--- config.mk ---
export PLATFORM = asap7
export DESIGN_NAME = instruction_fetch
export DESIGN_NICKNAME = d
export VERILOG_FILES = /design/src/rtl/instruction_fetch.sv
export SDC_FILE = /design/constraint.sdc
export NUM_CORES = 1
export LEC_CHECK = 0
export BUFFER_PORTS_ARGS = -buffer_cell BUFx2_ASAP7_75t_R
export CAP_MARGIN = 30
export CORE_ASPECT_RATIO = 2
export CORE_UTILIZATION = 54
export CORNER = TC
export DETAILED_ROUTE_END_ITERATION = 10
export GPL_TIMING_DRIVEN = 0
export PLACE_DENSITY = 0.82
export SLEW_MARGIN = 10
export SYNTH_ARGS = -nofsm -noshare
export SYNTH_HDL_FRONTEND = slang
export SYNTH_SLANG_ARGS = --single-unit
export TNS_END_PERCENT = 5
--- constraint.sdc ---
# times in ps, capacitances in fF
create_clock -name clk -period 360 [get_ports clk]
set_clock_uncertainty 10 [all_clocks]
set_input_delay 18 -clock clk [delete_from_list [all_inputs] [get_ports clk]]
set_output_delay 18 -clock clk [all_outputs]
set_load 1 [all_outputs]
--- src/rtl/instruction_fetch.sv ---
// rtl/instruction_fetch.sv - program-memory fetch stage with flush, timeout and optional prefetch
// Optional one-word sequential prefetch buffer is enabled by defining FETCH_PREFETCH_EN.
module instruction_fetch #(
    parameter int TIMEOUT_CYCLES = 15
) (
    input  logic        clk,
    input  logic        rst,
    input  logic        in_fetch,
    input  logic [8:0]  in_pc,
    input  logic        in_flush,
    output logic        out_mem_req,
    output logic [8:0]  out_mem_addr,
    input  logic        in_mem_ack,
    input  logic [15:0] in_mem_rdata,
    output logic [15:0] out_ir,
    output logic        out_ir_valid,
    output logic        out_busy,
    output logic        out_fetch_err
);
    typedef enum logic [1:0] {IDLE, REQ, DONE, ERR} state_t;

    localparam logic [7:0] TIMEOUT = 8'(TIMEOUT_CYCLES);

    state_t      state_q, state_d;
    logic [8:0]  addr_q, addr_d;
    logic        mem_req_q, mem_req_d;
    logic [15:0] ir_q, ir_d;
    logic        ir_valid_q, ir_valid_d;
    logic        err_q, err_d;
    logic [7:0]  wait_q, wait_d;
    logic [7:0]  wait_inc;
    logic        timeout;

`ifdef FETCH_PREFETCH_EN
    logic [8:0]  mem_addr_q, mem_addr_d;
    logic        pf_valid_q, pf_valid_d;
    logic [8:0]  pf_tag_q, pf_tag_d;
    logic [15:0] pf_data_q, pf_data_d;
    logic        pf_pend_q, pf_pend_d;
    // drain_q: the outstanding background word must come back before the demand address goes out
    logic        drain_q, drain_d;
`endif

    assign wait_inc = wait_q + 8'd1;
    assign timeout  = (wait_inc == TIMEOUT);

    always_comb begin
        state_d    = state_q;
        addr_d     = addr_q;
        mem_req_d  = mem_req_q;
        ir_d       = ir_q;
        ir_valid_d = ir_valid_q;
        err_d      = err_q;
        wait_d     = wait_q;
`ifdef FETCH_PREFETCH_EN
        mem_addr_d = mem_addr_q;
        pf_valid_d = pf_valid_q;
        pf_tag_d   = pf_tag_q;
        pf_data_d  = pf_data_q;
        pf_pend_d  = pf_pend_q;
        drain_d    = drain_q;
`endif
        if (in_flush) begin
            state_d    = IDLE;
            mem_req_d  = 1'b0;
            ir_valid_d = 1'b0;
            wait_d     = 8'd0;
`ifdef FETCH_PREFETCH_EN
            pf_valid_d = 1'b0;
            pf_pend_d  = 1'b0;
            drain_d    = 1'b0;
`endif
        end else begin
            case (state_q)
                IDLE, DONE: begin
                    if (in_fetch) begin
                        addr_d     = in_pc;
                        ir_valid_d = 1'b0;
`ifdef FETCH_PREFETCH_EN
                        if (pf_valid_q && (in_pc == pf_tag_q)) begin
                            ir_d       = pf_data_q;
                            ir_valid_d = 1'b1;
                            state_d    = DONE;
                            pf_valid_d = 1'b0;
                            pf_pend_d  = 1'b1;
                            mem_req_d  = 1'b1;
                            mem_addr_d = in_pc + 9'd1;
                            wait_d     = 8'd0;
                        end else if (pf_pend_q) begin
                            state_d   = REQ;
                            pf_pend_d = 1'b0;
                            if (in_mem_ack) begin
                                mem_addr_d = in_pc;
                                wait_d     = 8'd0;
                            end else if (timeout) begin
                                state_d   = ERR;
                                err_d     = 1'b1;
                                mem_req_d = 1'b0;
                            end else begin
                                drain_d = 1'b1;
                                wait_d  = wait_inc;
                            end
                        end else begin
                            state_d    = REQ;
                            mem_req_d  = 1'b1;
                            mem_addr_d = in_pc;
                            wait_d     = 8'd0;
                        end
`else
                        state_d   = REQ;
                        mem_req_d = 1'b1;
                        wait_d    = 8'd0;
`endif
                    end
`ifdef FETCH_PREFETCH_EN
                    else if (pf_pend_q) begin
                        if (in_mem_ack) begin
                            pf_data_d  = in_mem_rdata;
                            pf_tag_d   = mem_addr_q;
                            pf_valid_d = 1'b1;
                            pf_pend_d  = 1'b0;
                            mem_req_d  = 1'b0;
                        end else if (timeout) begin
                            state_d    = ERR;
                            err_d      = 1'b1;
                            mem_req_d  = 1'b0;
                            ir_valid_d = 1'b0;
                            pf_pend_d  = 1'b0;
                        end else begin
                            wait_d = wait_inc;
                        end
                    end
`endif
                end
                REQ: begin
                    if (in_mem_ack) begin
`ifdef FETCH_PREFETCH_EN
                        if (drain_q) begin
                            drain_d    = 1'b0;
                            mem_addr_d = addr_q;
                            wait_d     = 8'd0;
                        end else begin
                            ir_d       = in_mem_rdata;
                            ir_valid_d = 1'b1;
                            state_d    = DONE;
                            mem_addr_d = addr_q + 9'd1;
                            pf_pend_d  = 1'b1;
                            pf_valid_d = 1'b0;
                            wait_d     = 8'd0;
                        end
`else
                        ir_d       = in_mem_rdata;
                        ir_valid_d = 1'b1;
                        state_d    = DONE;
                        mem_req_d  = 1'b0;
`endif
                    end else if (timeout) begin
                        state_d   = ERR;
                        err_d     = 1'b1;
                        mem_req_d = 1'b0;
`ifdef FETCH_PREFETCH_EN
                        drain_d   = 1'b0;
`endif
                    end else begin
                        wait_d = wait_inc;
                    end
                end
                default: begin
                    ir_valid_d = 1'b0;
                end
            endcase
        end
    end

    always_ff @(posedge clk or posedge rst) begin
        if (rst) begin
            state_q    <= IDLE;
            addr_q     <= 9'd0;
            mem_req_q  <= 1'b0;
            ir_q       <= 16'h0000;
            ir_valid_q <= 1'b0;
            err_q      <= 1'b0;
            wait_q     <= 8'd0;
`ifdef FETCH_PREFETCH_EN
            mem_addr_q <= 9'd0;
            pf_valid_q <= 1'b0;
            pf_tag_q   <= 9'd0;
            pf_data_q  <= 16'h0000;
            pf_pend_q  <= 1'b0;
            drain_q    <= 1'b0;
`endif
        end else begin
            state_q    <= state_d;
            addr_q     <= addr_d;
            mem_req_q  <= mem_req_d;
            ir_q       <= ir_d;
            ir_valid_q <= ir_valid_d;
            err_q      <= err_d;
            wait_q     <= wait_d;
`ifdef FETCH_PREFETCH_EN
            mem_addr_q <= mem_addr_d;
            pf_valid_q <= pf_valid_d;
            pf_tag_q   <= pf_tag_d;
            pf_data_q  <= pf_data_d;
            pf_pend_q  <= pf_pend_d;
            drain_q    <= drain_d;
`endif
        end
    end

`ifdef FETCH_PREFETCH_EN
    assign out_mem_addr = mem_addr_q;
`else
    assign out_mem_addr = addr_q;
`endif
    assign out_mem_req   = mem_req_q;
    assign out_ir        = ir_q;
    assign out_ir_valid  = ir_valid_q;
    assign out_busy      = (state_q == REQ);
    assign out_fetch_err = err_q;
endmodule
# Yosys cells after proc, flatten, opt, wreduce, memory -nomap -nowiden
# Cells that the tools add are included.
# W data, S select, Z words.
[op_classes]
addsub = 1
mul = 0
div = 0
order_cmp = 0
eq_ne = 8
shifts = 0
mux = 19
n_bitwise = 2
n_reduce_logical = 9
[ops]
columns = ["op", "count"]
rows = [
  ["$mux W8", 4],
  ["$pmux W8 S2", 1],
  ["$ne A3 B3 Y1 const B", 4],
  ["$reduce_and A3 Y1", 3],
  ["$add A8 B1 Y8 const B", 1],
  ["$eq A8 B4 Y1 const B", 1],
  ["$mux W2", 4],
  ["$reduce_and A4 Y1", 2],
  ["$mux W1", 7],
  ["$ne A4 B3 Y1 const B", 1],
  ["$pmux W1 S2", 2],
  ["$pmux W2 S2", 1],
  ["$reduce_bool A3 Y1", 1],
  ["$eq A2 B1 Y1 const B", 1],
  ["$eq A2 B2 Y1 const B", 1],
  ["$logic_not A2 Y1", 1],
  ["$not A1 Y1", 2],
  ["$reduce_and A2 Y1", 1],
  ["$reduce_or A2 Y1", 1],
]
[totals]
ff_bits = 38
latch_bits = 0
ramBits = 0
romBits = 0
in_bits = 30
output_inout_bits = 29
elab_cells = 46
mem_count = 0

# Longest topological paths before layout
# Gate-level depths: netlist of the first run.
[depth]
word_depth = 6
ltp_mapped = 7
mapped_depth_nobuf = 5

# Worst setup path before layout of the first run
# No wires, ideal clock.
[synth_timing]
path_type = "register -> register"
start = "reg wait_q[1]"
end = "reg mem_req_q (netlist: out_mem_req)"
setup_ps = 19.5
t_arrival_ps = 242.5
t_required_ps = 330.5
slack_ps = 88.0
path_stages_with_launch = 7
path_buffers = 1
period_less_slack_ps = 272.0
path_cell_list = "DFFASRHQNx1 -> OR5x1 -> BUFx6f -> NOR3x1 -> OA31x2 -> AND2x4 -> OA211x2"
[synth_via]
elab_chain_len = 4
[synth_rtl]
columns = ["element", "line", "rtl"]
rows = [
  ["start, declared", "30", "logic [7:0] wait_q, wait_d;"],
  ["start signal, assigned", "199", "wait_q <= wait_d;"],
  ["$add A8 B1 Y8", "44", "assign wait_inc = wait_q + 8'd1;"],
  ["$eq A8 B4 Y1", "45", "assign timeout = (wait_inc == TIMEOUT);"],
  ["$ne A4 B3 Y1 (no source line)", "-", ""],
  ["$reduce_and A3 Y1 (no source line)", "-", ""],
  ["end signal, assigned", "195", "mem_req_q <= mem_req_d;"],
  ["end, declared", "26", "logic mem_req_q, mem_req_d;"],
]
# Every way passes these cells.
# A chain may end at the register's enable or synchronous reset.

# Final worst setup path of the first run
# Ends and elaborated chain as after synthesis.

==> results of run 1 <==
[report_power, final]
group	internal, uW	switching, uW
registers	166	28.6
logic	110	80.8
clock network	37.3	38.5
[Yosys cell counts, drive strengths merged]
master / n / area [sq um]
AO32: 1 / 0.117
DFFASRHQN: 38 / 14.4
NOR3: 1 / 0.160
OR4: 3 / 0.306
INV: 45 / 1.98
OA21: 31 / 3.16
NOR2: 5 / 0.437
AOI211: 3 / 0.525
AND5: 1 / 0.117
AND4: 2 / 0.204
OR2: 1 / 0.0875
AO21: 12 / 1.06
BUF: 7 / 0.612
AOI21: 2 / 0.233
OR3: 6 / 0.525
AND2: 4 / 0.408
OR5: 2 / 0.233
TIEHI: 1 / 0.0437
OAI21: 3 / 0.350
AND3: 3 / 0.262
OA31: 1 / 0.219
OA211: 6 / 0.700
NAND2: 33 / 2.89
[worst max-delay path by stage]
stage | start | endpoint | cells past startpoint
floorplan | wait_q[1] | out_mem_req | 6
global placement | wait_q[1] | out_mem_req | 6
detailed placement | wait_q[1] | out_mem_req | 6
CTS | wait_q[1] | out_mem_req | 6
global route | wait_q[1] | out_mem_req | 6
finish | wait_q[1] | out_mem_req | 6
[cells in the final DEF, fill, tap and decap left out]
| cell type | synthesis | routed |
|---|---|---|
| INVx2 | 1 | 2 |
| BUFx2 | 4 | 121 |
| OR2x2 | 1 | 1 |
| NOR2x1 | 5 | 5 |
| BUFx6f | 1 | 1 |
| TIEHIx1 | 1 | 38 |
| AO21x2 | 1 | 1 |
| OA31x2 | 1 | 1 |
| OR3x1 | 6 | 6 |
| BUFx10 | 0 | 2 |
| AND2x4 | 1 | 1 |
| OR4x1 | 3 | 3 |
| AOI21x1 | 2 | 2 |
| INVx1 | 44 | 43 |
| DFFASRHQNx1 | 38 | 38 |
| OR5x1 | 2 | 2 |
| NOR3x1 | 1 | 1 |
| NAND2x1 | 33 | 33 |
| AOI211x1 | 3 | 3 |
| BUFx3 | 2 | 2 |
| OA21x2 | 31 | 31 |
| AND5x1 | 1 | 1 |
| AND2x2 | 3 | 3 |
| OAI21x1 | 3 | 3 |
| AO32x1 | 1 | 1 |
| OA211x2 | 6 | 6 |
| AND4x1 | 2 | 2 |
| AO21x1 | 11 | 11 |
| AND3x1 | 3 | 3 |
[logic make-up after synthesis]
| family | Yosys count | synth area share |
|---|---|---|
| simple gates | 61 | 0.194 |
| compound gates | 59 | 0.219 |
| buf+inv | 52 | 0.0894 |
| flops | 38 | 0.496 |
| other cells | 1 | 0.00151 |
[layout make-up]
class	count	area, sq um	area share
timing repair buffer	112	8.16	0.195
tap	76	2.22	0.0530
inverter	45	2.00	0.0478
clock buffer	7	0.773	0.0185
sequential	38	14.4	0.344
multi-input combinational	120	12.0	0.287
tie	38	1.66	0.0397
buffer	7	0.612	0.0146
[sequential cells by signal (all words and copies together), names as in the netlist]
signal	cells
out_ir	16
out_fetch_err	1
out_mem_addr	9
state_q	2
out_ir_valid	1
wait_q	8
out_mem_req	1
[layer usage]
layer / wire length (microns) / global-route usage
M6: 0 / 0
M7: 0 / 0
M2: 198 / 0.179
M4: 56 / 0.0281
M5: 43 / 0.0462
M3: 347 / 0.203
[metrics by stage]
stage / total power (uW) / util / std cells
after CTS: 461 / 0.795 / 443
final: 461 / 0.795 / 443
after global placement: 375 / 0.705 / 382
after global routing: 479 / 0.795 / 443
after floorplan: 317 / - / 248
after detailed placement: 378 / 0.705 / 382
[critical path: cells and delay by family, from the launching register on]
family	cells	cell delay, ps
buf+inv	1	24
compound gates	2	61
simple gates	3	90
flops	1	89
==> results.json, run 1 <==
{
  "ys_seq_area_frac": 0.496,
  "period_needed_ps": 292,
  "post-place-ws_ps": 75.4,
  "die-area_sq_um": 88.9,
  "grt_pass1_wl_mm": 1.06,
  "cts.clk_slew.worst_paths_ps": 34,
  "dp_hpwl_microns": 436,
  "outcome": "finished, final reports clean",
  "clock_latency_ps": 54,
  "finalSetupTns_ps": 0,
  "period_share": 0.811,
  "layout-drive-gt1-share": 0.469,
  "synthCells": 211,
  "drt_wl_total_microns": 645,
  "die_w_microns": 7.19,
  "drtPass1Iterations": 2,
  "place.gp.congestion": 0.521,
  "maxSlewHeadroom": 0.500,
  "slowest_stage": "DFFASRHQNx1",
  "root_buffer": "BUFx2",
  "syn_to_final_growth_pct": 44.0,
  "cp.required_ps": 386,
  "critical_path_peak_fanout": 7,
  "rsz0062_at_grt": "false",
  "peakVddDrop_mv": 7.99,
  "avgSynthCellArea_sq_um": 0.138,
  "finalMaxSlewViolations": 0,
  "vias_per_cell": 5.47,
  "leakagePower_uw": 0.0289,
  "yosysWarnings": 1,
  "critPathArrivalTime_ps": 318,
  "grt-ovfl-total": 0,
  "num-nets-final": 397,
  "startpoint_type": "flop",
  "final_antenna_net_count": 0,
  "endpoint_kind": "flop",
  "max_cap_violations": 0,
  "fp-row-count": 38,
  "cts_hold_buf": 54,
  "drt-initial-drc-count": 50,
  "core_area_sq_um": 52.6,
  "fin_ws_ps": 68.0,
  "synth_cell_types": 28,
  "rr_worst_depth": 6,
  "crit_chain": "OR5x1 -> BUFx6f -> NOR3x1 -> OA31x2 -> AND2x4 -> OA211x2",
  "design_area_sq_um": 41.8,
  "diodes": 0,
  "numCtsBuffers": 5,
  "setup_viol": 0,
  "ys_ff_latch": 38,
  "r2r_start": "wait_q[1]",
  "clock.fmax_mhz": 3430,
  "drc_errors": 0,
  "wl_per_cell_microns": 1.46,
  "tightestPinTransition_ps": 160,
  "rrSetupSlack_ps": 68,
  "io_buffer_count": 58,
  "post_dp_cell_area_sq_um": 37.1,
  "whs_ps": 3.35,
  "cts_resized": 0,
  "netlist_area_sq_um": 29.0,
  "htreeDepth": 2,
  "cts_tree": "built",
  "hold_violations": 0,
  "max_stage_delay_ps": 89,
  "start_util": 0.552,
  "grt_pass1_vias": 2447,
  "cts_setup_buffers": 0,
  "die_h_microns": 12.4,
  "timing.rr.end": "out_mem_req",
  "holdCritPathClass": "in -> async",
  "grt_max_degree": 39,
  "grt_util_all_layers": 0.0937,
  "worstSetupPathType": "reg -> reg",
  "nFillCells": 261,
  "pin_count": 59,
  "num_vias": 2425,
  "ctsLongestPathBuffers": 2,
  "powerDensity_nw_per_um2": 11000,
  "numClockSinks": 38
}
(Power assumes the default switching activity.)
==> run 2, diff against run 1 <==
Settings changed: ABC_AREA set to 1, PLACE_DENSITY 0.82 to 0.81.
Clock period 360 ps to 300 ps, I/O delays scaled along.
==> results.json, run 2 <==
{
  "fp-row-count": 39,
  "grt_util_all_layers": 0.101,
  "top_usage_layer": "M3",
  "start_util": 0.563,
  "rsz0062_at_grt": "true",
  "num_vias": 2782,
  "cp.required_ps": 328,
  "critical_path_peak_fanout": 8,
  "holdCritPathClass": "in -> reg",
  "startpoint_type": "flop",
  "clock_latency_ps": 55,
  "grt_pass1_vias": 2688,
  "setup_viol": 0,
  "numCtsBuffers": 5,
  "period_share": 0.983,
  "ys_ff_latch": 38,
  "die-area_sq_um": 95.2,
  "wl_per_cell_microns": 1.63,
  "yosysMostFrequentCell": "INVx1",
  "yosysWarnings": 1,
  "nFillCells": 217,
  "tightestPinTransition_ps": 65.9,
  "htreeDepth": 2,
  "layout_commonest_cell": "BUFx2",
  "netlist_area_sq_um": 31.7,
  "critPathArrivalTime_ps": 323,
  "worstSetupPathType": "reg -> reg",
  "drt_wl_total_microns": 812,
  "pin_count": 59,
  "syn_to_final_growth_pct": 48.8,
  "drtPass1Iterations": 4,
  "place.gp.congestion": 0.548,
  "hold_violations": 0,
  "grt_use_m3": 0.255,
  "leakagePower_uw": 0.0346,
  "core_area_sq_um": 56.3,
  "powerDensity_nw_per_um2": 7860,
  "peakVddDrop_mv": 6.90,
  "largest_reg_flops": 16,
  "num-nets-final": 448,
  "endpoint_kind": "flop",
  "die_w_microns": 7.42,
  "grt_max_degree": 27,
  "grt.m2_usage": 0.161,
  "synth.cells.most_frequent": "INVx1, DFFASRHQNx1, AND3x1",
  "synthCells": 232,
  "synth_ff_type": "DFFASRHQNx1",
  "max_cap_violations": 0,
  "diodes": 0,
  "post_dp_cell_area_sq_um": 40.1,
  "ff_latch_area_sq_um": 14.4,
  "post-place-ws_ps": -8.75,
  "grt_pass1_wl_mm": 1.24,
  "avgSynthCellArea_sq_um": 0.137,
  "maxSlewHeadroom": 0.794,
  "design_area_sq_um": 47.2,
  "io_buffer_count": 57,
  "vias_per_cell": 5.60,
  "clock.fmax_mhz": 3390,
  "grt_use_m4": 0.0300,
  "final_cell_mix": "BUFx2, INVx1, DFFASRHQNx1, TIEHIx1, AND3x1",
  "final_antenna_net_count": 0,
  "outcome": "finished, final reports clean",
  "die_h_microns": 12.8,
  "synth_cell_types": 24,
  "dp_hpwl_microns": 491,
  "ctsLongestPathBuffers": 2,
  "cts_tree": "built",
  "cts.clk_slew.worst_paths_ps": 36,
  "synth_top_area_cell": "DFFASRHQNx1",
  "async_flop_share": 1.00,
  "period_needed_ps": 295,
  "ys_seq_area_frac": 0.454,
  "layout-drive-gt1-share": 0.461,
  "fin_ws_ps": 4.96,
  "numClockSinks": 38,
  "multi_input_area_sq_um": 14.3,
  "drt-initial-drc-count": 22,
  "drc_errors": 0,
  "synth_top_area_frac": 0.454,
  "synth_area_leaders": "DFFASRHQNx1, INVx1, AND3x1",
  "finalMaxSlewViolations": 0,
  "grt-ovfl-total": 0,
  "root_buffer": "BUFx2"
}
-- run 2: cell types whose count changed after synthesis, moves of 3 or more --
cell,previous run,this run
AND3x1,3,24
AO21x1,11,22
AOI211x1,3,0
AOI21x1,2,6
BUFx2,4,7
INVx1,44,49
NAND2x1,33,17
NAND2x2,0,13
NAND3x1,0,9
OA211x2,6,1
OA21x2,31,12
OAI21x1,3,14
OR3x1,6,1
OR4x1,3,0
-- run 2: worst paths after layout --
check | startpoint | end | slack [ps] | cells after the start
max in group asynchronous | rst | out_mem_req | 227 | 6
min in group asynchronous | rst | out_mem_addr[5] | 18 | 6
min reg2reg | out_fetch_err | out_fetch_err | 55 | 2
max | wait_q[0] | wait_q[4] | 5 | 10
max reg2reg | wait_q[0] | wait_q[4] | 5 | 10
min | in_mem_rdata[7] | out_ir[7] | 11 | 5
-- run 2: worst max-delay path, cell delays in order (launching register included) --
cell and delay [ps]:
DFFASRHQNx1 64, BUFx6f 24, NOR2x2 18, NAND2x2 28, OAI21x1 17, NAND2x1 26, NAND2x2 14, OAI21x1 16
BUFx6f 26, NAND3x1 17, NAND2x2 13
-- run 2: repair_timing --
item | in CTS | in global routing
hold buffers | 67 | 8
endpoints found under the setup margin | 8 | 8
resized for setup | 0 | 1
endpoints found under the hold margin | 66 | 8
pin swaps | 1 | 3
setup buffers | 3 | 6
-- run 2: kinds of logic after synthesis --
group           Yosys count  synth area share
compound gates           56             0.181
buf+inv                  60            0.0957
flops                    38             0.454
other cells               1           0.00138
simple gates             77             0.267
-- run 2: metrics by stage --
step | total power [uW] | cells | util | setup TNS (ps) | hold WS [ps]
floorplan | 233 | 269 | - | 0 | 15.7
global placement | 273 | 404 | 0.706 | -41.7 | 32.4
detailed placement | 276 | 405 | 0.712 | -57.5 | 20.6
CTS | 364 | 483 | 0.816 | 0 | 0.142
global route | 382 | 497 | 0.838 | -10.9 | 8.50
finish | 371 | 497 | 0.838 | 0 | 11.3
-- run 2: final cells by class --
cell class                 count  share of cell area
multi-input combinational    133               0.304
inverter                      51              0.0488
timing repair buffer         142               0.230
sequential                    38               0.305
tie                           38              0.0352
clock inverter                 1             0.00155
tap                           78              0.0482
buffer                         9              0.0158
clock buffer                   7              0.0108
-- run 2: metal layers --
metal / vias up / routed length, microns
M4: 60 / 69
M3: 186 / 479
M6: 0 / 0
M5: 0 / 43
M1: 1061 / -
M7: - / 0
M2: 1475 / 220
-- run 2: power breakdown --
part / internal, uW / leakage [uW] / switching [uW]
Combinational: 69.2 / 0.0277 / 66.4
Sequential: 148 / 0.00631 / 12.1
Clock: 24.8 / 0.000554 / 49.8
Total: 242 / 0.0346 / 128
==> run 3, diff against run 2 <==
Settings changed: RECOVER_POWER set to 100.
==> results.json, run 3 (same netlist as run 2, synthesis figures left out) <==
{
  "setup_viol": 0,
  "multi_input_area_sq_um": 14.3,
  "critical_path_peak_fanout": 8,
  "design_area_sq_um": 46.9,
  "place.gp.congestion": 0.548,
  "die_h_microns": 12.8,
  "htreeDepth": 2,
  "dp_hpwl_microns": 491,
  "num-nets-final": 448,
  "startpoint_type": "flop",
  "power_uw": 369,
  "vias_per_cell": 5.64,
  "die-area_sq_um": 95.2,
  "cp.required_ps": 328,
  "final_cell_mix": "BUFx2, INVx1, DFFASRHQNx1, TIEHIx1, AND3x1",
  "cp_common_cell": "NAND2x2",
  "cp_top_family": "simple AND/OR/NAND/NOR gates",
  "num_vias": 2801,
  "fp-row-count": 39,
  "grt_use_m4": 0.0300,
  "grt_pass1_wl_mm": 1.24,
  "finalMaxSlewViolations": 0,
  "period_share": 0.984,
  "endpoint_kind": "flop",
  "layout_commonest_cell": "BUFx2",
  "clock_latency_ps": 55,
  "maxSlewHeadroom": 0.652,
  "wl_per_cell_microns": 1.64,
  "grt_util_all_layers": 0.101,
  "io_buffer_count": 57,
  "worstSetupPathType": "reg -> reg",
  "grt_max_degree": 27,
  "tightestPinTransition_ps": 111,
  "layout-drive-gt1-share": 0.458,
  "start_util": 0.563,
  "top_usage_layer": "M3",
  "largest_reg_flops": 16,
  "numClockSinks": 38,
  "critPathArrivalTime_ps": 323,
  "numCtsBuffers": 5,
  "grt-ovfl-total": 0,
  "drt_wl_total_microns": 814,
  "hold_violations": 0,
  "max_stage_delay_ps": 64,
  "powerDensity_nw_per_um2": 7870,
  "cts_tree": "built",
  "ctsLongestPathBuffers": 2,
  "place_inst": 405,
  "final_util": 0.833,
  "post_dp_cell_area_sq_um": 40.1,
  "diodes": 0,
  "grt_pass1_vias": 2688,
  "outcome": "finished, final reports clean",
  "grt.m2_usage": 0.161,
  "cp_num_buf_inv": 2,
  "max_cap_violations": 0,
  "cts.clk_slew.worst_paths_ps": 35,
  "grt_use_m3": 0.255,
  "finalNonFillerCells": 497,
  "slowest_stage": "DFFASRHQNx1",
  "drc_errors": 0,
  "core_area_sq_um": 56.3,
  "period_needed_ps": 295,
  "nFillCells": 221,
  "syn_to_final_growth_pct": 48.0,
  "holdCritPathClass": "in -> reg",
  "peakVddDrop_mv": 6.88,
  "root_buffer": "BUFx2",
  "clock.fmax_mhz": 3390,
  "drtPass1Iterations": 4,
  "final_antenna_net_count": 0,
  "pin_count": 59,
  "whs_ps": 11.5,
  "drt-initial-drc-count": 25,
  "crit_chain": "BUFx6f -> NOR2x2 -> NAND2x2 -> OAI21x1 -> NAND2x1 -> NAND2x2 -> OAI21x1 -> BUFx6f -> NAND3x1 -> NAND2x2",
  "leakagePower_uw": 0.0341,
  "ff_latch_area_sq_um": 14.4,
  "die_w_microns": 7.42,
  "rsz0062_at_grt": "true"
}
## run 3: metrics by stage
step,TNS (ps),worst slack [ps]
2_1_floorplan,0,17.0
3_3_place_gp,-41.7,-5.95
3_5_place_dp,-57.5,-8.75
4_1_cts,0,0.131
5_1_grt,-10.9,-2.59
6_report,0,4.85
## run 3: path summary, 6_finish.rpt
path                                      start         endpoint  slack (ps)  cells after the start
max in group asynchronous                   rst        out_ir[4]         205                      6
worst min-delay path            in_mem_rdata[7]        out_ir[7]          11                      5
min in group asynchronous                   rst  out_mem_addr[8]          28                      6
worst min register to register    out_fetch_err    out_fetch_err          55                      2
worst max register to register        wait_q[0]        wait_q[4]           5                     10
worst max-delay path                  wait_q[0]        wait_q[4]           5                     10
## run 3: layout make-up
cell class / instances / share of cell area
clock inverter: 1 / 0.00155
multi-input combinational: 133 / 0.306
timing repair buffer: 142 / 0.226
clock buffer: 7 / 0.0109
inverter: 51 / 0.0488
sequential: 38 / 0.307
tap: 78 / 0.0485
buffer: 9 / 0.0159
tie: 38 / 0.0354
## run 3: metal layers
layer  up-vias  part of all wire  routed length, microns
M5           0             0.053                      43
M4          60             0.084                      68
M1        1061                 -                       -
M6           0                 0                       0
M2        1484              0.27                     220
M3         196              0.59                     482
M7           -                 0                       0
## run 3: timing repair
action,CTS,global route
resized for setup,0,1
gates cloned,0,0
hold buffers,67,8
endpoints found under the setup margin,8,8
pin swaps,1,3
endpoints found under the hold margin,66,8
setup buffers,3,6
## run 3: worst reg2reg max path: cells and delay by family (launching register included)
family / cells / stage delay [ps]
DFF: 1 / 64
buffers and inverters: 2 / 50
AOI/OAI and AO/OA: 2 / 34
and+or+nand+nor: 6 / 121
## run 3: where the power goes
| part | internal, uW | leakage (uW) | switching (uW) | total, uW |
|---|---|---|---|---|
| Clock | 24.8 | 0.000554 | 49.5 | 74.3 |
| Combinational | 68.2 | 0.0273 | 66.2 | 134 |
| Sequential | 148 | 0.00631 | 12.1 | 160 |
